This design was run with modified .lib files in place of the original ASAP7 PDK's. Gate delays, capacitances and power were changed (see the excerpt below), so these are not the results of the original ASAP7. The PDK's .lef, .gds and wire RC files are unchanged.

[config.mk]
export PLATFORM = asap7
export DESIGN_NAME = prefetch_fetcher
export DESIGN_NICKNAME = d
export VERILOG_FILES = /design/src/rtl/prefetch_fetcher_pkg.sv /design/src/rtl/prefetch_fetcher_opcode_len.sv /design/src/rtl/prefetch_fetcher.sv
export SDC_FILE = /design/constraint.sdc
export NUM_CORES = 1
export LEC_CHECK = 0
export BC_NLDM_LIB_FILES = /design/modified/asap7sc7p5t_AO_RVT_FF_nldm_211120.lib /design/modified/asap7sc7p5t_INVBUF_RVT_FF_nldm_220122.lib /design/modified/asap7sc7p5t_OA_RVT_FF_nldm_211120.lib /design/modified/asap7sc7p5t_SIMPLE_RVT_FF_nldm_211120.lib /design/modified/asap7sc7p5t_SEQ_RVT_FF_nldm_220123.lib
export BUFFER_PORTS_ARGS = -buffer_cell BUFx2_ASAP7_75t_R
export CAP_MARGIN = 30
export CORE_UTILIZATION = 40
export CORNER = BC
export DETAILED_ROUTE_END_ITERATION = 12
export GPL_TIMING_DRIVEN = 1
export SLEW_MARGIN = 20
export SYNTH_ARGS = -nofsm -noshare
export SYNTH_HDL_FRONTEND = slang
export SYNTH_SLANG_ARGS = --single-unit
[constraint.sdc]
# times in ps, capacitances in fF
create_clock -name clk -period 780 [get_ports clk]
set_input_delay 195 -clock clk [delete_from_list [all_inputs] [get_ports clk]]
set_output_delay 195 -clock clk [all_outputs]
set_load 0.5 [all_outputs]
[src/rtl/prefetch_fetcher_pkg.sv]
// Shared definitions for the prefetching fetch unit and the decoder:
// opcode field positions, instruction length codes and special opcodes.
package prefetch_fetcher_pkg;

  localparam int CC_LSB  = 0;
  localparam int CC_MSB  = 1;
  localparam int BBB_LSB = 2;
  localparam int BBB_MSB = 4;
  localparam int AAA_LSB = 5;
  localparam int AAA_MSB = 7;

  localparam logic [1:0] LEN_1 = 2'd1;
  localparam logic [1:0] LEN_2 = 2'd2;
  localparam logic [1:0] LEN_3 = 2'd3;

  localparam logic [7:0] OP_BRK = 8'h00;
  localparam logic [7:0] OP_JSR = 8'h20;
  localparam logic [7:0] OP_RTI = 8'h40;
  localparam logic [7:0] OP_RTS = 8'h60;

  localparam logic [15:0] DEFAULT_RESET_PC = 16'h0000;

endpackage

[src/rtl/prefetch_fetcher_opcode_len.sv]
// Combinational opcode -> instruction length (1..3 bytes) for the 6502-style
// opcode map; shared between the fetcher and the decoder.
module opcode_len
  import prefetch_fetcher_pkg::*;
(
  input  logic [7:0] opcode_i,
  output logic [1:0] len_o
);

  logic [1:0] cc;
  logic [2:0] bbb;

  assign cc  = opcode_i[CC_MSB:CC_LSB];
  assign bbb = opcode_i[BBB_MSB:BBB_LSB];

  always_comb begin
    len_o = LEN_1;
    case (cc)
      2'b01: begin
        len_o = (bbb == 3'b011 || bbb == 3'b110 || bbb == 3'b111) ? LEN_3 : LEN_2;
      end
      2'b10: begin
        case (bbb)
          3'b010, 3'b110: len_o = LEN_1;
          3'b011, 3'b111: len_o = LEN_3;
          default:        len_o = LEN_2;
        endcase
      end
      2'b00: begin
        case (bbb)
          // Row 000 mixes implied stack ops with JSR absolute and immediates
          3'b000: begin
            if (opcode_i == OP_JSR) begin
              len_o = LEN_3;
            end else if (opcode_i == OP_BRK || opcode_i == OP_RTI || opcode_i == OP_RTS) begin
              len_o = LEN_1;
            end else begin
              len_o = LEN_2;
            end
          end
          3'b001, 3'b100, 3'b101: len_o = LEN_2;
          3'b010, 3'b110:         len_o = LEN_1;
          default:                len_o = LEN_3;
        endcase
      end
      default: len_o = LEN_1;
    endcase
  end

endmodule

[src/rtl/prefetch_fetcher.sv]
// Prefetching instruction fetcher: streams bytes from synchronous memory into
// a circular byte queue and presents whole instructions to the decoder.
module prefetch_fetcher
  import prefetch_fetcher_pkg::*;
#(
  parameter int ADDR_WIDTH = 16,
  parameter int DATA_WIDTH = 8,
  parameter int DEPTH      = 4,
  parameter logic [ADDR_WIDTH-1:0] RESET_PC = ADDR_WIDTH'(DEFAULT_RESET_PC)
) (
  input  logic                         clk,
  input  logic                         reset,
  input  logic                         redirect,
  input  logic [ADDR_WIDTH-1:0]        redirect_pc,
  output logic                         mem_re,
  output logic [ADDR_WIDTH-1:0]        mem_addr,
  input  logic [DATA_WIDTH-1:0]        mem_rdata,
  output logic                         inst_valid,
  input  logic                         inst_ready,
  output logic [DATA_WIDTH-1:0]        inst_opcode,
  output logic [DATA_WIDTH-1:0]        inst_op1,
  output logic [DATA_WIDTH-1:0]        inst_op2,
  output logic [1:0]                   inst_len,
  output logic [ADDR_WIDTH-1:0]        inst_pc,
  output logic [$clog2(DEPTH+1)-1:0]   q_count
);

  localparam int PTR_W = $clog2(DEPTH);
  localparam int CNT_W = $clog2(DEPTH + 1);
  localparam logic [PTR_W:0] DEPTH_PTR = (PTR_W + 1)'(DEPTH);
  localparam logic [CNT_W:0] DEPTH_CNT = (CNT_W + 1)'(DEPTH);

  generate
    if (DEPTH < 3) begin : g_depth_check
      $error("prefetch_fetcher: DEPTH must be at least 3");
    end
  endgenerate

  logic [DATA_WIDTH-1:0] queue_q [DEPTH];
  logic [PTR_W-1:0]      rd_ptr_q, rd_ptr_d, wr_ptr_q, wr_ptr_d;
  logic [CNT_W-1:0]      count_q, count_d;
  logic                  inflight_q, inflight_d;
  logic [ADDR_WIDTH-1:0] fetch_pc_q, fetch_pc_d, inst_pc_q, inst_pc_d;

  logic [PTR_W-1:0]      rd_ptr_p1, rd_ptr_p2;
  logic [CNT_W:0]        occupancy;
  logic                  issue, pop, wr_en;

  // Pointer advance modulo DEPTH; k never exceeds DEPTH so one wrap suffices.
  function automatic logic [PTR_W-1:0] ptr_add(input logic [PTR_W-1:0] p, input logic [1:0] k);
    logic [PTR_W:0] sum;
    sum = {1'b0, p} + (PTR_W + 1)'(k);
    if (sum >= DEPTH_PTR) begin
      sum = sum - DEPTH_PTR;
    end
    return sum[PTR_W-1:0];
  endfunction

  assign rd_ptr_p1 = ptr_add(rd_ptr_q, 2'd1);
  assign rd_ptr_p2 = ptr_add(rd_ptr_q, 2'd2);

  // Empty slots read as zero so the idle outputs decode as a 1-byte opcode 0.
  assign inst_opcode = (count_q != '0) ? queue_q[rd_ptr_q] : '0;
  assign inst_op1    = (count_q >= CNT_W'(2) && inst_len != LEN_1) ? queue_q[rd_ptr_p1] : '0;
  assign inst_op2    = (count_q >= CNT_W'(3) && inst_len == LEN_3) ? queue_q[rd_ptr_p2] : '0;

  opcode_len u_opcode_len (
    .opcode_i (inst_opcode[7:0]),
    .len_o    (inst_len)
  );

  assign inst_valid = (count_q >= CNT_W'(inst_len));
  assign inst_pc    = inst_pc_q;
  assign q_count    = count_q;

  // Credit counts the outstanding read but not a same-cycle pop.
  assign occupancy = {1'b0, count_q} + (CNT_W + 1)'(inflight_q);
  assign issue     = !reset && !redirect && (occupancy < DEPTH_CNT);
  assign mem_re    = issue;
  assign mem_addr  = fetch_pc_q;
  assign pop       = inst_valid && inst_ready;
  assign wr_en     = inflight_q && !redirect && !reset;

  always_comb begin
    fetch_pc_d = fetch_pc_q;
    inst_pc_d  = inst_pc_q;
    rd_ptr_d   = rd_ptr_q;
    wr_ptr_d   = wr_ptr_q;
    count_d    = count_q;
    inflight_d = issue;
    if (redirect) begin
      fetch_pc_d = redirect_pc;
      inst_pc_d  = redirect_pc;
      rd_ptr_d   = '0;
      wr_ptr_d   = '0;
      count_d    = '0;
    end else begin
      if (issue) begin
        fetch_pc_d = fetch_pc_q + ADDR_WIDTH'(1);
      end
      if (pop) begin
        inst_pc_d = inst_pc_q + ADDR_WIDTH'(inst_len);
        rd_ptr_d  = ptr_add(rd_ptr_q, inst_len);
      end
      if (wr_en) begin
        wr_ptr_d = ptr_add(wr_ptr_q, 2'd1);
      end
      count_d = count_q + CNT_W'(wr_en) - (pop ? CNT_W'(inst_len) : '0);
    end
  end

  always_ff @(posedge clk) begin
    if (reset) begin
      fetch_pc_q <= RESET_PC;
      inst_pc_q  <= RESET_PC;
      rd_ptr_q   <= '0;
      wr_ptr_q   <= '0;
      count_q    <= '0;
      inflight_q <= 1'b0;
    end else begin
      fetch_pc_q <= fetch_pc_d;
      inst_pc_q  <= inst_pc_d;
      rd_ptr_q   <= rd_ptr_d;
      wr_ptr_q   <= wr_ptr_d;
      count_q    <= count_d;
      inflight_q <= inflight_d;
    end
  end

  always_ff @(posedge clk) begin
    if (wr_en) begin
      queue_q[wr_ptr_q] <= mem_rdata;
    end
  end

endmodule

[asap7_excerpts/config.mk]
# Excerpt of asap7/config.mk
# A value set with ?= is a default, which the design's own settings replace.
export DONT_USE_CELLS          = *x1p*_ASAP7* *xp*_ASAP7*
export DONT_USE_CELLS          += SDF* ICG*
export IO_PLACER_H             ?= M4
export IO_PLACER_V             ?= M5
export MIN_ROUTING_LAYER       ?= M2
export MIN_CLK_ROUTING_LAYER   ?= M4
export MAX_ROUTING_LAYER       ?= M7
[asap7_excerpts/tech.lef]
# Excerpt of asap7/lef/asap7_tech_1x_201209.lef
LAYER M2
  TYPE ROUTING ;
  DIRECTION HORIZONTAL ;
  WIDTH 0.018 ;
  PITCH 0.045 0.036 ;
END M2
LAYER M3
  TYPE ROUTING ;
  DIRECTION VERTICAL ;
  PITCH 0.036 ;
  WIDTH 0.018 ;
END M3
LAYER M4
  TYPE ROUTING ;
  DIRECTION HORIZONTAL ;
  PITCH 0.048 ;
  WIDTH 0.024 ;
END M4
LAYER M5
  TYPE ROUTING ;
  DIRECTION VERTICAL ;
  PITCH 0.048 ;
  WIDTH 0.024 ;
END M5
LAYER M6
  TYPE ROUTING ;
  DIRECTION HORIZONTAL ;
  PITCH 0.064 ;
  WIDTH 0.032 ;
END M6
LAYER M7
  TYPE ROUTING ;
  DIRECTION VERTICAL ;
  PITCH 0.064 ;
  WIDTH 0.032 ;
  TYPE ROUTING ;
  DIRECTION VERTICAL ;
END M7
# Excerpt of asap7/lef/asap7sc7p5t_28_R_1x_220121a.lef
SITE asap7sc7p5t
  CLASS CORE ;
  SIZE 0.054 BY 0.270 ;
END asap7sc7p5t
[asap7_excerpts/setRC.tcl]
# Excerpt of asap7/setRC.tcl
# Resistance in kohm and capacitance in fF, per um of wire. Final timing uses extracted values instead.
set_layer_rc -layer M2 -resistance 4.62311E-02 -capacitance 1.84542E-01
set_layer_rc -layer M3 -resistance 3.63251E-02 -capacitance 1.53955E-01
set_layer_rc -layer M4 -resistance 2.03083E-02 -capacitance 1.89434E-01
set_layer_rc -layer M5 -resistance 1.93005E-02 -capacitance 1.71593E-01
set_layer_rc -layer M6 -resistance 1.18619E-02 -capacitance 1.76146E-01
set_layer_rc -layer M7 -resistance 1.25311E-02 -capacitance 1.47030E-01
set_wire_rc -signal -resistance 3.23151E-02 -capacitance 1.73323E-01
set_wire_rc -clock -resistance 5.13971E-02 -capacitance 1.44549E-01
[asap7_excerpts/modified/cells.lib]
/* Modified .lib (not the original ASAP7 values) */
/* Excerpt of the modified library that the flow read. Cells: for some kinds of gate, the type with
   the most total area after synthesis (run 1). Some cells of the worst setup path after synthesis
   (run 1) are included. Some of that path's arcs have their delay table, with only the index points
   near the path's slews and loads. Where several tables fit an arc's edges, the slowest sets its
   delay; tables that set no delay on this path are left out. Further tables are examples, with
   their first few index points only. All files have the units and conditions of the first.
   Everything else is left out. */
/* /design/modified/asap7sc7p5t_AO_RVT_FF_nldm_211120.lib (modified) */
library (asap7sc7p5t_AO_RVT_FF_nldm_211120) {
  delay_model : table_lookup;
  capacitive_load_unit (1,ff);
  leakage_power_unit : "1pW";
  time_unit : "1ps";
  voltage_unit : "1V";
  nom_voltage : 0.77;
  lu_table_template (delay_template_7x7_x1) {
    variable_1 : input_net_transition;
    variable_2 : total_output_net_capacitance;
  }
  cell (AO21x1_ASAP7_75t_R) {
    area : 0.08748;
    leakage_power () {
      value : 200.937;
    }
    pin (Y) {
      direction : output;
      function : "(A1 * A2) + (B)";
      timing () {
        related_pin : "A2";
        timing_sense : positive_unate;
        timing_type : combinational;
        cell_rise (delay_template_7x7_x1) {
          index_1 ("5, 10");
          index_2 ("0.72, 1.44");
          values ( \
            "20.0726, 23.7507", \
            "22.3123, 25.9853" \
          );
        }
      }
    }
    pin (A1) {
      direction : input;
      capacitance : 0.626208;
      rise_capacitance : 0.626208;
      fall_capacitance : 0.617713;
    }
    pin (A2) {
      direction : input;
      capacitance : 0.640515;
      rise_capacitance : 0.640515;
      fall_capacitance : 0.640341;
    }
    pin (B) {
      direction : input;
      capacitance : 0.640808;
      rise_capacitance : 0.633086;
      fall_capacitance : 0.640808;
    }
  }
}
/* /design/modified/asap7sc7p5t_INVBUF_RVT_FF_nldm_220122.lib (modified) */
library (asap7sc7p5t_INVBUF_RVT_FF_nldm_211120) {
  lu_table_template (delay_template_7x7_x1) {
    variable_1 : input_net_transition;
    variable_2 : total_output_net_capacitance;
  }
  cell (BUFx2_ASAP7_75t_R) {
    area : 0.0729;
    leakage_power () {
      value : 121.77;
    }
    pin (Y) {
      direction : output;
      function : "A";
    }
    pin (A) {
      direction : input;
      capacitance : 0.652057;
      rise_capacitance : 0.652057;
      fall_capacitance : 0.651678;
    }
  }
  cell (BUFx8_ASAP7_75t_R) {
    area : 0.17496;
    pin (Y) {
      direction : output;
      function : "A";
      timing () {
        related_pin : "A";
        timing_sense : positive_unate;
        timing_type : combinational;
        cell_rise (delay_template_7x7_x1) {
          index_1 ("40, 80");
          index_2 ("5.76, 11.52, 23.04");
          values ( \
            "30.4947, 33.592, 38.8501", \
            "38.185, 41.4389, 46.7726" \
          );
        }
      }
    }
    pin (A) {
      direction : input;
      capacitance : 1.06017;
      rise_capacitance : 1.06017;
      fall_capacitance : 1.05942;
    }
  }
  cell (INVx1_ASAP7_75t_R) {
    area : 0.04374;
    leakage_power () {
      value : 72.408;
    }
    pin (Y) {
      direction : output;
      function : "!A";
      timing () {
        related_pin : "A";
        timing_sense : negative_unate;
        timing_type : combinational;
        cell_fall (delay_template_7x7_x1) {
          index_1 ("40, 80, 160");
          index_2 ("1.44, 2.88");
          values ( \
            "19.6552, 28.2284", \
            "24.9527, 36.2717", \
            "31.1134, 46.301" \
          );
        }
      }
    }
    pin (A) {
      direction : input;
      capacitance : 0.854645;
      rise_capacitance : 0.854598;
      fall_capacitance : 0.854645;
    }
  }
}
/* /design/modified/asap7sc7p5t_OA_RVT_FF_nldm_211120.lib (modified) */
library (asap7sc7p5t_OA_RVT_FF_nldm_211120) {
  lu_table_template (delay_template_7x7_x1) {
    variable_1 : input_net_transition;
    variable_2 : total_output_net_capacitance;
  }
  power_lut_template (power_template_7x7_x1) {
    variable_1 : input_transition_time;
    variable_2 : total_output_net_capacitance;
  }
  cell (OA211x2_ASAP7_75t_R) {
    area : 0.11664;
    pin (Y) {
      direction : output;
      function : "(A1 * B * C) + (A2 * B * C)";
      timing () {
        related_pin : "B";
        timing_sense : positive_unate;
        timing_type : combinational;
        when : "(A1 * A2 * C)";
        cell_fall (delay_template_7x7_x1) {
          index_1 ("5, 10");
          index_2 ("1.44, 2.88, 5.76");
          values ( \
            "29.1508, 32.4328, 37.6461", \
            "30.9561, 34.2343, 39.4596" \
          );
        }
      }
    }
    pin (A1) {
      direction : input;
      capacitance : 0.757632;
      rise_capacitance : 0.751295;
      fall_capacitance : 0.757632;
    }
    pin (A2) {
      direction : input;
      capacitance : 0.798587;
      rise_capacitance : 0.798094;
      fall_capacitance : 0.798587;
    }
    pin (B) {
      direction : input;
      capacitance : 0.611824;
      rise_capacitance : 0.611824;
      fall_capacitance : 0.602407;
    }
    pin (C) {
      direction : input;
      capacitance : 0.626165;
      rise_capacitance : 0.626165;
      fall_capacitance : 0.614799;
    }
  }
  cell (OA21x2_ASAP7_75t_R) {
    area : 0.10206;
    leakage_power () {
      value : 170.486;
    }
    pin (Y) {
      direction : output;
      function : "(A1 * B) + (A2 * B)";
      internal_power () {
        related_pin : "B";
        when : "(!A1 * A2)";
        rise_power (power_template_7x7_x1) {
          index_1 ("5, 10");
          index_2 ("1.44, 2.88, 5.76");
          values ( \
            "0.201201, 0.210512, 0.220888", \
            "0.195734, 0.204427, 0.215354" \
          );
        }
      }
    }
    pin (A1) {
      direction : input;
      capacitance : 0.8657;
      rise_capacitance : 0.854168;
      fall_capacitance : 0.8657;
    }
    pin (A2) {
      direction : input;
      capacitance : 0.907886;
      rise_capacitance : 0.907886;
      fall_capacitance : 0.907789;
    }
    pin (B) {
      direction : input;
      capacitance : 0.890849;
      rise_capacitance : 0.890849;
      fall_capacitance : 0.880953;
    }
  }
}
/* /design/modified/asap7sc7p5t_SIMPLE_RVT_FF_nldm_211120.lib (modified) */
library (asap7sc7p5t_SIMPLE_RVT_FF_nldm_250407) {
  lu_table_template (delay_template_7x7) {
    variable_1 : input_net_transition;
    variable_2 : total_output_net_capacitance;
  }
  power_lut_template (power_template_7x7) {
    variable_1 : input_transition_time;
    variable_2 : total_output_net_capacitance;
  }
  cell (AND2x2_ASAP7_75t_R) {
    area : 0.08748;
    cell_leakage_power : 222.99;
    leakage_power () {
      value : 222.99;
    }
    pin (Y) {
      direction : output;
      function : "(A * B)";
      timing () {
        related_pin : "A";
        timing_sense : positive_unate;
        timing_type : combinational;
        cell_rise (delay_template_7x7) {
          index_1 ("5, 10");
          index_2 ("1.44, 2.88, 5.76");
          values ( \
            "16.5656, 19.4021, 24.2951", \
            "17.6713, 20.5051, 25.3917" \
          );
        }
      }
    }
    pin (A) {
      direction : input;
      capacitance : 0.689943;
      rise_capacitance : 0.689943;
      fall_capacitance : 0.676168;
    }
    pin (B) {
      direction : input;
      capacitance : 0.703953;
      rise_capacitance : 0.70289;
      fall_capacitance : 0.703953;
    }
  }
  cell (FAx1_ASAP7_75t_R) {
    area : 0.20412;
    cell_leakage_power : 274.863;
    leakage_power () {
      value : 274.863;
    }
    pin (CON) {
      direction : output;
      function : "(!A * !B) + (!A * !CI) + (!B * !CI)";
      timing () {
        related_pin : "CI";
        timing_sense : negative_unate;
        timing_type : combinational;
        when : "(!A * B)";
        cell_rise (delay_template_7x7) {
          index_1 ("5, 10, 20, 40");
          index_2 ("1.44, 2.88, 5.76, 11.52");
          values ( \
            "18.9191, 27.1717, 43.4511, 75.8479", \
            "20.5002, 28.8121, 45.1433, 77.5455", \
            "23.8402, 32.1607, 48.5515, 81.0517", \
            "30.2667, 39.0821, 55.4806, 88.0386" \
          );
        }
      }
    }
    pin (SN) {
      direction : output;
      function : "(A * B * !CI) + (A * !B * CI) + (!A * B * CI) + (!A * !B * !CI)";
    }
    pin (A) {
      direction : input;
      capacitance : 2.90146;
      rise_capacitance : 2.90146;
      fall_capacitance : 2.89879;
    }
    pin (B) {
      direction : input;
      capacitance : 3.18361;
      rise_capacitance : 3.17897;
      fall_capacitance : 3.18361;
    }
    pin (CI) {
      direction : input;
      capacitance : 2.34483;
      rise_capacitance : 2.34164;
      fall_capacitance : 2.34483;
    }
  }
  cell (NAND2x1_ASAP7_75t_R) {
    area : 0.08748;
    cell_leakage_power : 93.4692;
    leakage_power () {
      value : 93.4692;
    }
    pin (Y) {
      direction : output;
      function : "(!A) + (!B)";
      timing () {
        related_pin : "B";
        timing_sense : negative_unate;
        timing_type : combinational;
        cell_fall (delay_template_7x7) {
          index_1 ("5, 10, 20");
          index_2 ("0.72, 1.44");
          values ( \
            "4.87644, 6.34525", \
            "5.96602, 7.72498", \
            "7.22541, 9.56032" \
          );
        }
      }
      internal_power () {
        related_pin : "B";
        rise_power (power_template_7x7) {
          index_1 ("5, 10");
          index_2 ("0.72, 1.44, 2.88");
          values ( \
            "0.32633, 0.356784, 0.384649", \
            "0.297632, 0.324054, 0.354787" \
          );
        }
      }
    }
    pin (A) {
      direction : input;
      capacitance : 1.1653;
      rise_capacitance : 1.1653;
      fall_capacitance : 1.12893;
    }
    pin (B) {
      direction : input;
      capacitance : 1.16699;
      rise_capacitance : 1.16526;
      fall_capacitance : 1.16699;
    }
  }
  cell (NOR2x1_ASAP7_75t_R) {
    area : 0.08748;
    cell_leakage_power : 64.6808;
    leakage_power () {
      value : 64.6808;
    }
    pin (Y) {
      direction : output;
      function : "(!A * !B)";
    }
    pin (A) {
      direction : input;
      capacitance : 1.1657;
      rise_capacitance : 1.12644;
      fall_capacitance : 1.1657;
    }
    pin (B) {
      direction : input;
      capacitance : 1.18148;
      rise_capacitance : 1.18148;
      fall_capacitance : 1.17939;
    }
  }
  cell (NOR3x1_ASAP7_75t_R) {
    area : 0.16038;
    pin (Y) {
      direction : output;
      function : "(!A * !B * !C)";
      timing () {
        related_pin : "B";
        timing_sense : negative_unate;
        timing_type : combinational;
        cell_fall (delay_template_7x7) {
          index_1 ("20, 40, 80");
          index_2 ("5.76, 11.52");
          values ( \
            "25.3929, 39.0576", \
            "31.7203, 45.5424", \
            "41.2552, 58.0125" \
          );
        }
      }
    }
    pin (A) {
      direction : input;
      capacitance : 1.5357;
      rise_capacitance : 1.5357;
      fall_capacitance : 1.53066;
    }
    pin (B) {
      direction : input;
      capacitance : 1.49424;
      rise_capacitance : 1.44153;
      fall_capacitance : 1.49424;
    }
    pin (C) {
      direction : input;
      capacitance : 1.4522;
      rise_capacitance : 1.39375;
      fall_capacitance : 1.4522;
    }
  }
  cell (OR3x1_ASAP7_75t_R) {
    area : 0.08748;
    cell_leakage_power : 100.473;
    leakage_power () {
      value : 100.473;
    }
    pin (Y) {
      direction : output;
      function : "(A) + (B) + (C)";
    }
    pin (A) {
      direction : input;
      capacitance : 0.843267;
      rise_capacitance : 0.843267;
      fall_capacitance : 0.841682;
    }
    pin (B) {
      direction : input;
      capacitance : 0.791011;
      rise_capacitance : 0.775883;
      fall_capacitance : 0.791011;
    }
    pin (C) {
      direction : input;
      capacitance : 0.833686;
      rise_capacitance : 0.81678;
      fall_capacitance : 0.833686;
    }
  }
  cell (OR4x1_ASAP7_75t_R) {
    area : 0.10206;
    pin (Y) {
      direction : output;
      function : "(A) + (B) + (C) + (D)";
      timing () {
        related_pin : "D";
        timing_sense : positive_unate;
        timing_type : combinational;
        cell_fall (delay_template_7x7) {
          index_1 ("10, 20, 40");
          index_2 ("1.44, 2.88, 5.76");
          values ( \
            "31.7713, 36.8965, 45.5325", \
            "33.4217, 38.5467, 47.1669", \
            "36.0789, 41.2778, 49.9716" \
          );
        }
      }
    }
    pin (A) {
      direction : input;
      capacitance : 0.84744;
      rise_capacitance : 0.84744;
      fall_capacitance : 0.84544;
    }
    pin (B) {
      direction : input;
      capacitance : 0.791602;
      rise_capacitance : 0.776766;
      fall_capacitance : 0.791602;
    }
    pin (C) {
      direction : input;
      capacitance : 0.789911;
      rise_capacitance : 0.773569;
      fall_capacitance : 0.789911;
    }
    pin (D) {
      direction : input;
      capacitance : 0.813271;
      rise_capacitance : 0.795504;
      fall_capacitance : 0.813271;
    }
  }
  cell (XNOR2x2_ASAP7_75t_R) {
    area : 0.16038;
    cell_leakage_power : 203.762;
    leakage_power () {
      value : 203.762;
    }
    pin (Y) {
      direction : output;
      function : "(A * B) + (!A * !B)";
      timing () {
        related_pin : "B";
        timing_sense : non_unate;
        timing_type : combinational;
        cell_rise (delay_template_7x7) {
          index_1 ("10, 20");
          index_2 ("1.44, 2.88, 5.76");
          values ( \
            "31.5346, 34.8204, 40.7174", \
            "35.3543, 38.6381, 44.5396" \
          );
        }
      }
    }
    pin (A) {
      direction : input;
      capacitance : 1.158;
      rise_capacitance : 1.15114;
      fall_capacitance : 1.158;
    }
    pin (B) {
      direction : input;
      capacitance : 1.08534;
      rise_capacitance : 1.08534;
      fall_capacitance : 0.982492;
    }
  }
}
/* /design/modified/asap7sc7p5t_SEQ_RVT_FF_nldm_220123.lib (modified) */
library (asap7sc7p5t_SEQ_RVT_FF_nldm_220123) {
  lu_table_template (delay_template_7x7) {
    variable_1 : input_net_transition;
    variable_2 : total_output_net_capacitance;
  }
  power_lut_template (passive_power_template_7x1) {
    variable_1 : input_transition_time;
  }
  cell (DFFHQNx1_ASAP7_75t_R) {
    area : 0.2916;
    leakage_power () {
      value : 195.907;
    }
    pin (QN) {
      direction : output;
      function : "IQN";
      timing () {
        related_pin : "CLK";
        timing_sense : non_unate;
        timing_type : rising_edge;
        cell_rise (delay_template_7x7) {
          index_1 ("5, 10");
          index_2 ("5.76, 11.52");
          values ( \
            "57.8474, 75.7207", \
            "59.5944, 77.4824" \
          );
        }
      }
    }
    pin (CLK) {
      direction : input;
      capacitance : 0.642072;
      rise_capacitance : 0.636462;
      fall_capacitance : 0.642072;
      internal_power () {
        when : "(!D * !QN)";
        fall_power (passive_power_template_7x1) {
          index_1 ("5, 10, 20");
          values ( \
            "0.868626, 0.861615, 0.855374" \
          );
        }
      }
    }
    pin (D) {
      direction : input;
      capacitance : 0.76426;
      rise_capacitance : 0.76426;
      fall_capacitance : 0.761685;
    }
    ff (IQN,IQNN) {
      clocked_on : "CLK";
      next_state : "!D";
    }
  }
}
# results with the modified .lib
* Cells and area after synthesis (run 1), for the excerpt's cell types *
cells by type
  cell type         number  area (um^2)
  DFFHQNx1          74      21.578
  NAND2x1           85      7.436
  OA21x2            60      6.124
  OA211x2           50      5.832
  INVx1             79      3.455
  NOR2x1            37      3.237
  XNOR2x2           18      2.887
  AND2x2            29      2.537
  AO21x1            24      2.100
  BUFx2             28      2.041
  OR3x1             23      2.012
  OR4x1             10      1.021
  FAx1              2       0.408
  NOR3x1            2       0.321
  BUFx8             1       0.175
  other types (31)  88      11.241
  total             610     72.404

* Cell delays on the worst setup path before layout (run 1) *
No wires, ideal clock.

launch
  path kind = reg2reg
  launch clock arrival = 0.0 ps

arcs
  cell type  timing arc  transitions   slew at the input (ps)  fanout  load (fF)  cell delay (ps)
  DFFHQNx1   CLK -> QN   rise -> rise  0.0                     4       6.33       57.9
  BUFx8      A -> Y      rise -> rise  50.6                    10      10.92      35.3
  NAND2x1    B -> Y      rise -> fall  17.3                    1       0.60       6.5
  OA211x2    B -> Y      fall -> fall  9.1                     3       2.73       33.6
  OR4x1      D -> Y      fall -> fall  16.6                    2       2.87       37.9
  NOR3x1     B -> Y      fall -> rise  22.5                    2       2.79       17.9
  NOR3x1     B -> Y      rise -> fall  26.4                    7       6.73       29.7
  OR2x2      B -> Y      fall -> fall  42.6                    1       2.34       29.8
  FAx1       CI -> CON   fall -> rise  12.3                    5       4.30       37.6
  INVx1      A -> Y      rise -> fall  75.7                    2       1.68       26.2
  OR4x1      D -> Y      fall -> fall  34.7                    4       4.10       44.2
  OR3x1      C -> Y      fall -> fall  29.1                    4       4.10       36.6
  OR3x1      C -> Y      fall -> fall  27.2                    4       4.10       36.3
  OR3x1      C -> Y      fall -> fall  27.2                    3       2.74       32.4
  OR3x1      C -> Y      fall -> fall  20.2                    4       3.67       34.0
  OR3x1      C -> Y      fall -> fall  25.1                    1       0.98       26.1
  XNOR2x2    B -> Y      fall -> rise  11.3                    1       0.64       30.2
  AO21x1     A2 -> Y     rise -> rise  9.9                     1       0.76       22.5

at the end point
  arrival time = 574.8 ps
  data required time = 763.8 ps
  path slack = 188.9 ps

# results with the modified .lib
==> summary.txt, run 1 <==
Routing
  • DR pass1 iterations: 4
  • Via-to-Cell Ratio: 7.05
  • DR DRC count: 0
  • DRT Wirelength: 1.63 mm
  • WL per Instance: 2.09 um
  • Vias post-DR: 5497
  • DRT antenna net count: 0
  • First DRT Iteration DRCs: 123

Floorplanning
  • Core area: 177 sq um
  • Boundary Pins: 91
  • Initial core utilization: 40.9%
  • Site Rows: 49
  • Die footprint: 239 sq um
  • Die width: 15.5 um
  • Height of the die: 15.5 um

Flow run
  • Max-cap violations: 0

Setup path
  • Crit path max-delay family: compound AO/OA/AOI/OAI gates
  • Worst reg2reg setup slack: 147 ps
  • Critical Path AT: 488 ps
  • Slowest stage delay, CP: 89 ps
  • Slowest-stage cell, CP: AOI211x1
  • Worst Path Required: 585 ps
  • WS Path Type: reg -> out
  • Register-to-Register Path Depth: 16
  • Setup crit end kind: output pin
  • CP startpoint kind: flop
  • CP Buf/Inv Count: 3
  • Crit-path max FO: 31
  • Crit-path cells: BUFx3 > INVx1 > AO21x1 > OA221x2 > OA33x2 > OAI21x1 > AOI211x1 > OA21x2 > BUFx2
  • R2r endpoint: inst_pc[15]

Clock tree
  • Num CTS Buffers: 9
  • H-tree depth: 3
  • CTS tree: built
  • Clock Latency Late Sink: 58 ps
  • Post-cts resize count: 0
  • CTS sink cnt: 74
  • Max Root-Sink Buffers: 2
  • Clock slew at reported path FFs: 26 ps
  • Root Driver: BUFx4
  • CTS Hold Bufs: 0
  • Post-CTS Repair Setup Buffers: 0

Synthesis
  • Async S/R FF share, synth: 0%
  • Leading area contributor after synthesis: DFFHQNx1
  • Synth warnings: 1
  • Syn Nets: 640
  • Number of synthesized register bits: 74
  • Top-area cell type share of the netlist area: 29.8%
  • Synthesized cell area: 72.4 sq um
  • Post-Syn Instances: 610
  • Mean Syn Cell Area: 0.119 sq um
  • Seq/Total Area, Yosys: 29.8%
  • Main area contributors after synthesis: DFFHQNx1 (30%), NAND2x1 (10%), OA21x2 (8.5%)
  • Leading register cell type out of synthesis: DFFHQNx1
  • Unique masters post-synth: 46

STA
  • Final setup TNS: 0 ps
  • Rel. slew slack: 37.6%
  • Min Hold Slack: 58.0 ps
  • Unrepaired setup endpoints after global routing: false
  • Final Max Slew Viols: 0
  • Final Hold Vio Count: 0
  • Final Cycle Share: 87.5%
  • # setup viols final: 0
  • Fmax: 1460 MHz
  • Fin crit period: 683 ps
  • Clk_skew: 4.41 ps
  • Worst slew pin tran: 200 ps
  • Fin worst setup slack: 97.2 ps

Global routing
  • First-pass GRT wire length: 2.56 mm
  • Vias in the first global route: 5077
  • Grt ovf: 0
  • Largest net degree at the start of global routing: 42
  • Overall routing resource usage: 8.32%

Layout
  • Post-Layout Cell Count: 780
  • Final Instance Area: 80.2 sq um
  • Area growth syn-to-layout: 10.8%
  • Layout cell share with drive strength beyond 1: 44.7%
  • Nets: 707
  • Post-layout util: 45.3%
  • Antenna diodes: 0

Placement
  • Placed Cells: 763
  • Dpl cell area: 78.5 sq um
  • Placement Setup Slack: 150 ps
  • Dpl hpwl: 1.20 mm
  • IO buf count: 90
  • GPL Wtd Cong: 0.573

Power and ir drop
  • Lkg Pwr: 81.3 nW
  • Peak VDD IR: 1.51 mV
  • Power Total: 0.478 mW
  • PD cells: 5960 nW/um^2

Min path
  • Worst min path class: reg -> reg
  • Worst Hold End: queue_q[3][2]
  • Cell count of the worst hold path: 2
  • Min-delay src: queue_q[3][2]

Status
  • Outcome: finished clean
## synthesized netlist by cell type (6+ instances only)
| master | instances |
|---|---|
| NAND2x1 | 85 |
| AO21x1 | 24 |
| AOI21x1 | 6 |
| AO221x1 | 6 |
| DFFHQNx1 | 74 |
| OA211x2 | 50 |
| OAI21x1 | 9 |
| OA21x2 | 60 |
| XNOR2x2 | 18 |
| OR2x2 | 11 |
| INVx1 | 79 |
| NOR2x1 | 37 |
| AND3x1 | 10 |
| BUFx2 | 28 |
| OR4x1 | 10 |
| AND2x2 | 29 |
| OR3x1 | 23 |
## placed cells by master (no fill, tap or decap), types with 3 or more instances in the layout
cell and instances:
XOR2x2 4, INVx3 3, DFFHQNx1 73, OA21x2 60, BUFx3 3, AND3x1 10, AOI21x1 6, AND4x2 3
OR2x2 11, AO21x1 24, AND4x1 3, AO221x1 6, OR3x1 23, AOI211x1 3, XNOR2x2 18, OA31x2 3
OA211x2 50, OR4x1 10, INVx1 79, AND2x2 29, INVx5 4, NOR2x1 37, NAND2x1 85, BUFx4 9
BUFx2 90, OAI21x1 9, INVx4 3
## worst max-delay path by stage
stage / from / end / slack (ps) / depth (start not counted)
finish: flop / inst_op2[3] / 97 / 9
global route: flop / inst_op2[3] / 80 / 9
CTS: flop / inst_op2[4] / 99 / 9
detailed placement: flop / inst_pc[15] / 150 / 16
global placement: flop / inst_pc[15] / 159 / 16
floorplan: flop / inst_pc[15] / 189 / 17
## worst register-to-register path, stage delays in order (launching register included)
cell,delay [ps]
DFFHQNx1,83
INVx5,25
OA211x2,46
OR4x1,41
NOR3x1,19
NOR3x1,32
OR2x2,32
FAx1,40
INVx1,28
OR4x1,46
OR3x1,39
OR3x1,38
OR3x1,34
OR3x1,36
OR3x1,28
XNOR2x2,31
AO21x1,23
## per-layer routing
metal	wire length (um)	track usage [%]	part of all wire, %	vias up
M2	686	19.4	42	2977
M4	105	1.99	6.4	68
M6	0	0	0	0
M5	58	2.66	3.6	0
M3	780	16.4	48	281
M1	-	-	-	2171
M7	0	0	0	-
## registers in the layout, indices dropped and copies added (netlist names), named ones only
register	flops
inst_pc	16
q_count	3
mem_addr	16
rd_ptr_q	2
inflight_q	1
queue_q	32
wr_ptr_q	2
## kinds of logic after synthesis
group                      Yosys count  synth area share [%]
DFF                                 74                  29.8
AOI/OAI and AO/OA                  171                  27.0
xor gates and xnor gates            22                  4.87
adders and majority gates            3                 0.745
and+or+nand+nor                    218                  27.2
buffers and inverters              122                  10.5
## final cells by class
class                   count  area [sq um]
clock buffers               9         0.919
clock inverters             7         0.656
fillers                   914          97.0
inverters                  84          3.95
multi-input cells         414          43.3
flip-flops and latches     74          21.6
well taps                  98          2.86
repair buffers             94          6.97
## power breakdown
group          switching, mW  internal, mW
registers             0.0231         0.192
logic                 0.0805        0.0807
clock network         0.0721        0.0299
No activity file was read; power rests on OpenSTA's default activity.
==> inputs of run 2 (changes only) <==
--- a/config.mk
+++ b/config.mk
@@ -8,10 +8,13 @@
 export BC_NLDM_LIB_FILES = /design/modified/asap7sc7p5t_AO_RVT_FF_nldm_211120.lib /design/modified/asap7sc7p5t_INVBUF_RVT_FF_nldm_220122.lib /design/modified/asap7sc7p5t_OA_RVT_FF_nldm_211120.lib /design/modified/asap7sc7p5t_SIMPLE_RVT_FF_nldm_211120.lib /design/modified/asap7sc7p5t_SEQ_RVT_FF_nldm_220123.lib
 export BUFFER_PORTS_ARGS = -buffer_cell BUFx2_ASAP7_75t_R
 export CAP_MARGIN = 30
+export CELL_PAD_IN_SITES_DETAIL_PLACEMENT = 0
+export CELL_PAD_IN_SITES_GLOBAL_PLACEMENT = 1
 export CORE_UTILIZATION = 40
 export CORNER = BC
 export DETAILED_ROUTE_END_ITERATION = 12
 export GPL_TIMING_DRIVEN = 1
+export PLACE_DENSITY_LB_ADDON = 0.1
 export SLEW_MARGIN = 20
 export SYNTH_ARGS = -nofsm -noshare
 export SYNTH_HDL_FRONTEND = slang
# results with the modified .lib
==> summary.txt, run 2 (synthesis gave the netlist of run 1 again) <==
Clock tree
  • CTS sink cnt: 74 (unchanged)
  • Root Driver: BUFx4 (unchanged)
  • CTS tree: built (unchanged)
  • Max Root-Sink Buffers: 2 (unchanged)
  • Clock slew at reported path FFs: 23 ps (was 26 ps)
  • Post-CTS Repair Setup Buffers: 0 (unchanged)
  • H-tree depth: 3 (unchanged)
  • CTS Hold Bufs: 0 (unchanged)
  • Post-cts resize count: 0 (unchanged)
  • Clock Latency Late Sink: 58 ps (about the same)
  • Num CTS Buffers: 9 (unchanged)

Setup path
  • Crit-path max FO: 31 (unchanged)
  • Slowest stage delay, CP: 83 ps (was 89 ps)
  • Crit-path cells: BUFx3 > INVx1 > AO21x1 > OA221x2 > OA33x2 > OAI21x1 > AOI211x1 > OA21x2 > BUFx2 (unchanged)
  • Worst reg2reg setup slack: 152 ps (was 147 ps)
  • WS Path Type: reg -> out (unchanged)
  • Setup crit end kind: output pin (unchanged)
  • R2r endpoint: inst_pc[15] (unchanged)
  • Slowest-stage cell, CP: AOI211x1 (unchanged)
  • Worst Path Required: 585 ps (about the same)
  • CP startpoint kind: flop (unchanged)
  • Register-to-Register Path Depth: 16 (unchanged)
  • Critical Path AT: 473 ps (was 488 ps)

Routing
  • DRT Wirelength: 1.73 mm (was 1.63 mm)
  • Vias post-DR: 5535 (was 5497)
  • DR pass1 iterations: 4 (unchanged)
  • First DRT Iteration DRCs: 178 (was 123)
  • WL per Instance: 2.23 um (was 2.09 um)
  • Via-to-Cell Ratio: 7.11 (was 7.05)
  • DRT antenna net count: 0 (unchanged)
  • DR DRC count: 0 (unchanged)

Global routing
  • Vias in the first global route: 5048 (was 5077)
  • Largest net degree at the start of global routing: 39 (was 42)
  • First-pass GRT wire length: 2.67 mm (was 2.56 mm)
  • Grt ovf: 0 (unchanged)
  • Overall routing resource usage: 8.77% (was 8.32%)

Placement
  • GPL Wtd Cong: 0.569 (was 0.573)
  • IO buf count: 90 (unchanged)
  • Dpl cell area: 78.6 sq um (was 78.5 sq um)
  • Dpl hpwl: 1.31 mm (was 1.20 mm)

Layout
  • Fillers: 997 (was 914)
  • Reg area: 21.6 sq um (unchanged)
  • Final Instance Area: 79.9 sq um (was 80.2 sq um)
  • Area of the multi-input gates: 43.3 sq um (unchanged)
  • Layout cell share with drive strength beyond 1: 44.6% (was 44.7%)
  • Antenna diodes: 0 (unchanged)
  • Commonest non-fill, non-tap cell in the layout: BUFx2 (unchanged)
  • Area growth syn-to-layout: 10.4% (was 10.8%)
  • Post-layout util: 45.1% (was 45.3%)
  • Largest register FFs: 32 (unchanged)
  • Most frequent cells in the layout: BUFx2 (91), NAND2x1 (85), INVx1 (79) (was BUFx2 (90), NAND2x1 (85), INVx1 (79))
  • Biggest register: queue_q (unchanged)
  • Nets: 707 (unchanged)

STA
  • Clk_skew: 4.48 ps (was 4.41 ps)
  • Final setup TNS: 0 ps (unchanged)
  • Final Cycle Share: 85.6% (was 87.5%)
  • Fin crit period: 668 ps (was 683 ps)
  • # setup viols final: 0 (unchanged)
  • Fmax: 1500 MHz (was 1460 MHz)
  • Final Max Slew Viols: 0 (unchanged)
  • Rel. slew slack: 44.6% (was 37.6%)
  • Unrepaired setup endpoints after global routing: false (unchanged)
  • Worst slew pin tran: 177 ps (was 200 ps)
  • Final Hold Vio Count: 0 (unchanged)

Power and ir drop
  • Power share of the combinational group: 34.7% (was 33.7%)
  • PD cells: 5820 nW/um^2 (was 5960 nW/um^2)
  • Peak VDD IR: 1.16 mV (was 1.51 mV)
  • Sw Ratio: 35.3% (was 36.8%)
  • Cell internal pwr: 0.301 mW (was 0.302 mW)
  • Clock Power Share: 19.0% (was 21.3%)
  • Seq pwr share: 46.3% (was 44.9%)
  • Lkg Pwr: 80.7 nW (was 81.3 nW)
  • Switching Power: 0.164 mW (was 0.176 mW)

Floorplanning
  • Die width: 15.5 um (unchanged)
  • Boundary Pins: 91 (unchanged)
  • Site Rows: 49 (unchanged)
  • Core area: 177 sq um (unchanged)
  • Height of the die: 15.5 um (unchanged)
  • Die footprint: 239 sq um (unchanged)
  • Initial core utilization: 40.9% (unchanged)

Min path
  • Min-delay src: queue_q[1][2] (was queue_q[3][2])
  • Worst Hold End: queue_q[1][2] (was queue_q[3][2])
  • Cell count of the worst hold path: 2 (unchanged)
  • Worst min path class: reg -> reg (unchanged)

Flow run
  • Max-cap violations: 0 (unchanged)

Status
  • Outcome: finished clean (unchanged)
-- run 2: area by class of cell --
cell class,instances,share of cell area [%]
clock buffer,11,1.39
clock inverter,3,0.255
inverter,84,4.94
multi-input combinational,414,54.1
timing repair buffer,94,8.72
tap,98,3.57
sequential,74,27.0
-- run 2: how the worst max path moves through the flow --
stage	startpoint	endpoint	depth (start not counted)
finish	flop	inst_op2[3]	9
global route	flop	inst_op2[6]	9
CTS	q_count[2]	inst_op2[0]	9
detailed placement	flop	inst_pc[15]	16
global placement	flop	inst_pc[15]	16
floorplan	flop	inst_pc[15]	17
-- run 2: power by group through the flow --
stage | registers (mW) | logic (mW) | clock network (mW)
after global routing | 0.217 | 0.169 | 0.0943
after global placement | 0.222 | 0.160 | 0
after detailed placement | 0.222 | 0.162 | 0
after CTS | 0.215 | 0.162 | 0.0897
final | 0.216 | 0.162 | 0.0884
after floorplan | 0.215 | 0.143 | 0
-- run 2: per-stage QoR --
stage / hold slack (ps) / worst slack (ps) / cells / power, mW
after floorplan: 55.2 / 189 / 610 / 0.359
after global routing: 60.1 / 99.2 / 778 / 0.480
after CTS: 57.6 / 111 / 778 / 0.467
after detailed placement: 56.6 / 154 / 764 / 0.384
final: 57.4 / 112 / 778 / 0.466
after global placement: 56.9 / 162 / 763 / 0.382
-- run 2: metal layers --
layer | up-vias | share of wire [%] | GRT usage, % | wire length (um)
M1 | 2169 | - | - | -
M2 | 3015 | 48 | 23.4 | 831
M3 | 281 | 41 | 14.7 | 707
M4 | 70 | 7.8 | 2.48 | 135
M5 | 0 | 3.3 | 2.44 | 58
M6 | 0 | 0 | 0 | 0
M7 | - | 0 | 0 | 0
-- run 2: worst max-delay path, delay by kind of cell, from the launching register on --
family | cells | cell delay (ps)
AOI/OAI and AO/OA | 6 | 272
DFF | 1 | 43
buffers and inverters | 3 | 89
==> inputs of run 3 (changes only) <==
==> constraint.sdc (replaced) <==
# times in ps, capacitances in fF
create_clock -name clk -period 610 [get_ports clk]
set_input_delay 152.5 -clock clk [delete_from_list [all_inputs] [get_ports clk]]
set_output_delay 152.5 -clock clk [all_outputs]
set_load 0.5 [all_outputs]
# results with the modified .lib
==> summary.txt, run 3 (synthesis gave the netlist of run 1 again) <==
STA
  • Final setup TNS: 0 ps (unchanged)
  • Final Max Slew Viols: 0 (unchanged)
  • Rel. slew slack: 44.1% (was 44.6%)
  • Clk_skew: 4.57 ps (was 4.48 ps)
  • Min Hold Slack: 58.5 ps (was 57.4 ps)
  • Unrepaired setup endpoints after global routing: false (unchanged)
  • Final Cycle Share: 95.8%
  • Fmax: 1710 MHz
  • Fin crit period: 584 ps
  • # setup viols final: 0 (unchanged)
  • Worst slew pin tran: 179 ps (was 177 ps)
  • Fin worst setup slack: 25.5 ps (was 112 ps)
  • Final Hold Vio Count: 0 (unchanged)

Placement
  • GPL Wtd Cong: 0.573 (was 0.569)
  • IO buf count: 90 (unchanged)
  • Dpl cell area: 79.3 sq um (was 78.6 sq um)
  • Dpl hpwl: 1.32 mm (was 1.31 mm)
  • Placement Setup Slack: 30.9 ps (was 154 ps)

Routing
  • Via-to-Cell Ratio: 7.02 (was 7.11)
  • DR pass1 iterations: 4 (unchanged)
  • DRT Wirelength: 1.73 mm (about the same)
  • DRT antenna net count: 0 (unchanged)
  • First DRT Iteration DRCs: 148 (was 178)
  • Vias post-DR: 5526 (was 5535)
  • WL per Instance: 2.19 um (was 2.23 um)
  • DR DRC count: 0 (unchanged)

Setup path
  • Slowest stage delay, CP: 70 ps (was 83 ps)
  • Crit path max-delay family: compound AO/OA/AOI/OAI gates (unchanged)
  • R2r endpoint: inst_pc[15] (unchanged)
  • Critical Path End: inst_op2[0] (was inst_op2[3])
  • WS Path Type: reg -> out (unchanged)
  • Crit-path cells: INVx4 > OR3x1 > OA21x2 > OR5x1 > AND2x2 > OAI21x1 > BUFx3 > AOI211x1 > OA21x2 > BUFx2 (was BUFx3 > INVx1 > AO21x1 > OA221x2 > OA33x2 > OAI21x1 > AOI211x1 > OA21x2 > BUFx2)
  • Slowest-stage cell, CP: DFFHQNx1 (was AOI211x1)
  • CP Buf/Inv Count: 3 (unchanged)
  • Crit-path max FO: 8 (was 31)
  • Most frequent CP cell: OA21x2
  • Register-to-Register Path Depth: 16 (unchanged)
  • Worst Path Required: 458 ps (was 585 ps)
  • Worst reg2reg setup slack: 40 ps (was 152 ps)
  • Setup crit end kind: output pin (unchanged)
  • Critical Path AT: 432 ps (was 473 ps)
  • CP Launch Point: q_count[0]
  • Critical path depth: 10 (was 9)
  • CP startpoint kind: flop (unchanged)

Global routing
  • Grt ovf: 0 (unchanged)
  • First-pass GRT wire length: 2.67 mm (about the same)
  • Overall routing resource usage: 8.72% (was 8.77%)
  • Largest net degree at the start of global routing: 41 (was 39)
  • Vias in the first global route: 5016 (was 5048)

Status
  • Outcome: finished clean (unchanged)

Floorplanning
  • Height of the die: 15.5 um (unchanged)
  • Core area: 177 sq um (unchanged)
  • Die footprint: 239 sq um (unchanged)
  • Boundary Pins: 91 (unchanged)
  • Die width: 15.5 um (unchanged)
  • Site Rows: 49 (unchanged)
  • Initial core utilization: 40.9% (unchanged)

Power and ir drop
  • Lkg Pwr: 82.7 nW (was 80.7 nW)
  • PD cells: 7600 nW/um^2 (was 5820 nW/um^2)
  • Power Total: 0.615 mW (was 0.466 mW)
  • Peak VDD IR: 1.78 mV (was 1.16 mV)

Layout
  • Largest register FFs: 32 (unchanged)
  • Biggest register: queue_q (unchanged)
  • Layout cell share with drive strength beyond 1: 45.4% (was 44.6%)
  • Antenna diodes: 0 (unchanged)
  • Nets: 714 (was 707)
  • Fillers: 1000 (was 997)
  • Most frequent cells in the layout: BUFx2 (90), NAND2x1 (85), INVx1 (79) (was BUFx2 (91), NAND2x1 (85), INVx1 (79))
  • Commonest non-fill, non-tap cell in the layout: BUFx2 (unchanged)
  • Area growth syn-to-layout: 11.7% (was 10.4%)
  • Final Instance Area: 80.9 sq um (was 79.9 sq um)

Clock tree
  • CTS sink cnt: 74 (unchanged)
  • Clock slew at reported path FFs: 26 ps (was 23 ps)
  • Clock Latency Late Sink: 58 ps (about the same)
  • Post-CTS Repair Setup Buffers: 0 (unchanged)
  • H-tree depth: 3 (unchanged)
  • Root Driver: BUFx4 (unchanged)
  • CTS tree: built (unchanged)
  • Num CTS Buffers: 9 (unchanged)
  • Max Root-Sink Buffers: 2 (unchanged)

Flow run
  • Max-cap violations: 0 (unchanged)

Min path
  • Min-delay src: queue_q[1][4] (was queue_q[1][2])
  • Worst min path class: reg -> reg (unchanged)
run 3: cell count changes in the layout (fill, tap and decap cells not counted), moves of 2 or more:
| cell | delta |
|---|---|
| INVx6 | +2 |
| INVx4 | +3 |
| INVx3 | -2 |
| BUFx3 | +6 |
run 3: worst register-to-register path, stage by stage, from the launching register on:
cell      delay (ps)
DFFHQNx2          72
INVx5             21
OA211x2           44
OR4x1             40
NOR3x1            19
NOR3x1            18
OR2x2             25
FAx1              23
INVx1             22
OR4x1             44
OR3x1             38
OR3x1             38
OR3x1             35
OR3x1             36
OR3x1             27
XNOR2x2           31
AO21x1            24
run 3: how the worst min path moves through the flow:
stage	endpoint	slack (ps)	cells past startpoint
2_1_floorplan	queue_q[1][0]	55	2
5_1_grt	queue_q[1][3]	61	2
6_report	queue_q[1][4]	58	2
4_1_cts	queue_q[1][4]	58	2
3_5_place_dp	queue_q[1][4]	57	2
3_3_place_gp	queue_q[1][4]	57	2
run 3: cell type report:
| cell class | count | area (sq um) | area share (%) |
|---|---|---|---|
| multi-input cells | 414 | 43.3 | 53.5 |
| flip-flops and latches | 74 | 21.6 | 26.7 |
| repair buffers | 101 | 7.64 | 9.44 |
| inverters | 84 | 3.95 | 4.88 |
| well taps | 98 | 2.86 | 3.53 |
| clock buffers | 9 | 0.919 | 1.14 |
| clock inverters | 7 | 0.656 | 0.811 |
run 3: repair_timing:
action / CTS / global route
hold buffers: 0 / 0
resized for setup: 0 / 1
endpoints found under the setup margin: 0 / 8
run 3: metal layers:
layer / global-route usage [%] / wire length, um / up-vias
M1: - / - / 2185
M2: 24.3 / 838 / 3006
M3: 14.1 / 702 / 264
M4: 2.27 / 130 / 71
M5: 2.25 / 53 / 0
M6: 0 / 0 / 0
M7: 0 / 0 / -
run 3: stage by stage:
stage / utilization [%] / instances
6_report: 45.7 / 787
5_1_grt: 45.7 / 787
4_1_cts: 45.6 / 787
3_5_place_dp: 44.8 / 771
3_3_place_gp: 44.8 / 771
2_1_floorplan: - / 610
run 3: power by group:
part | internal [mW] | total, mW | switching, mW | leakage, nW
clock | 0.0379 | 0.130 | 0.0918 | 2.08
combinational | 0.105 | 0.210 | 0.105 | 65.9
sequential | 0.245 | 0.275 | 0.0302 | 14.7
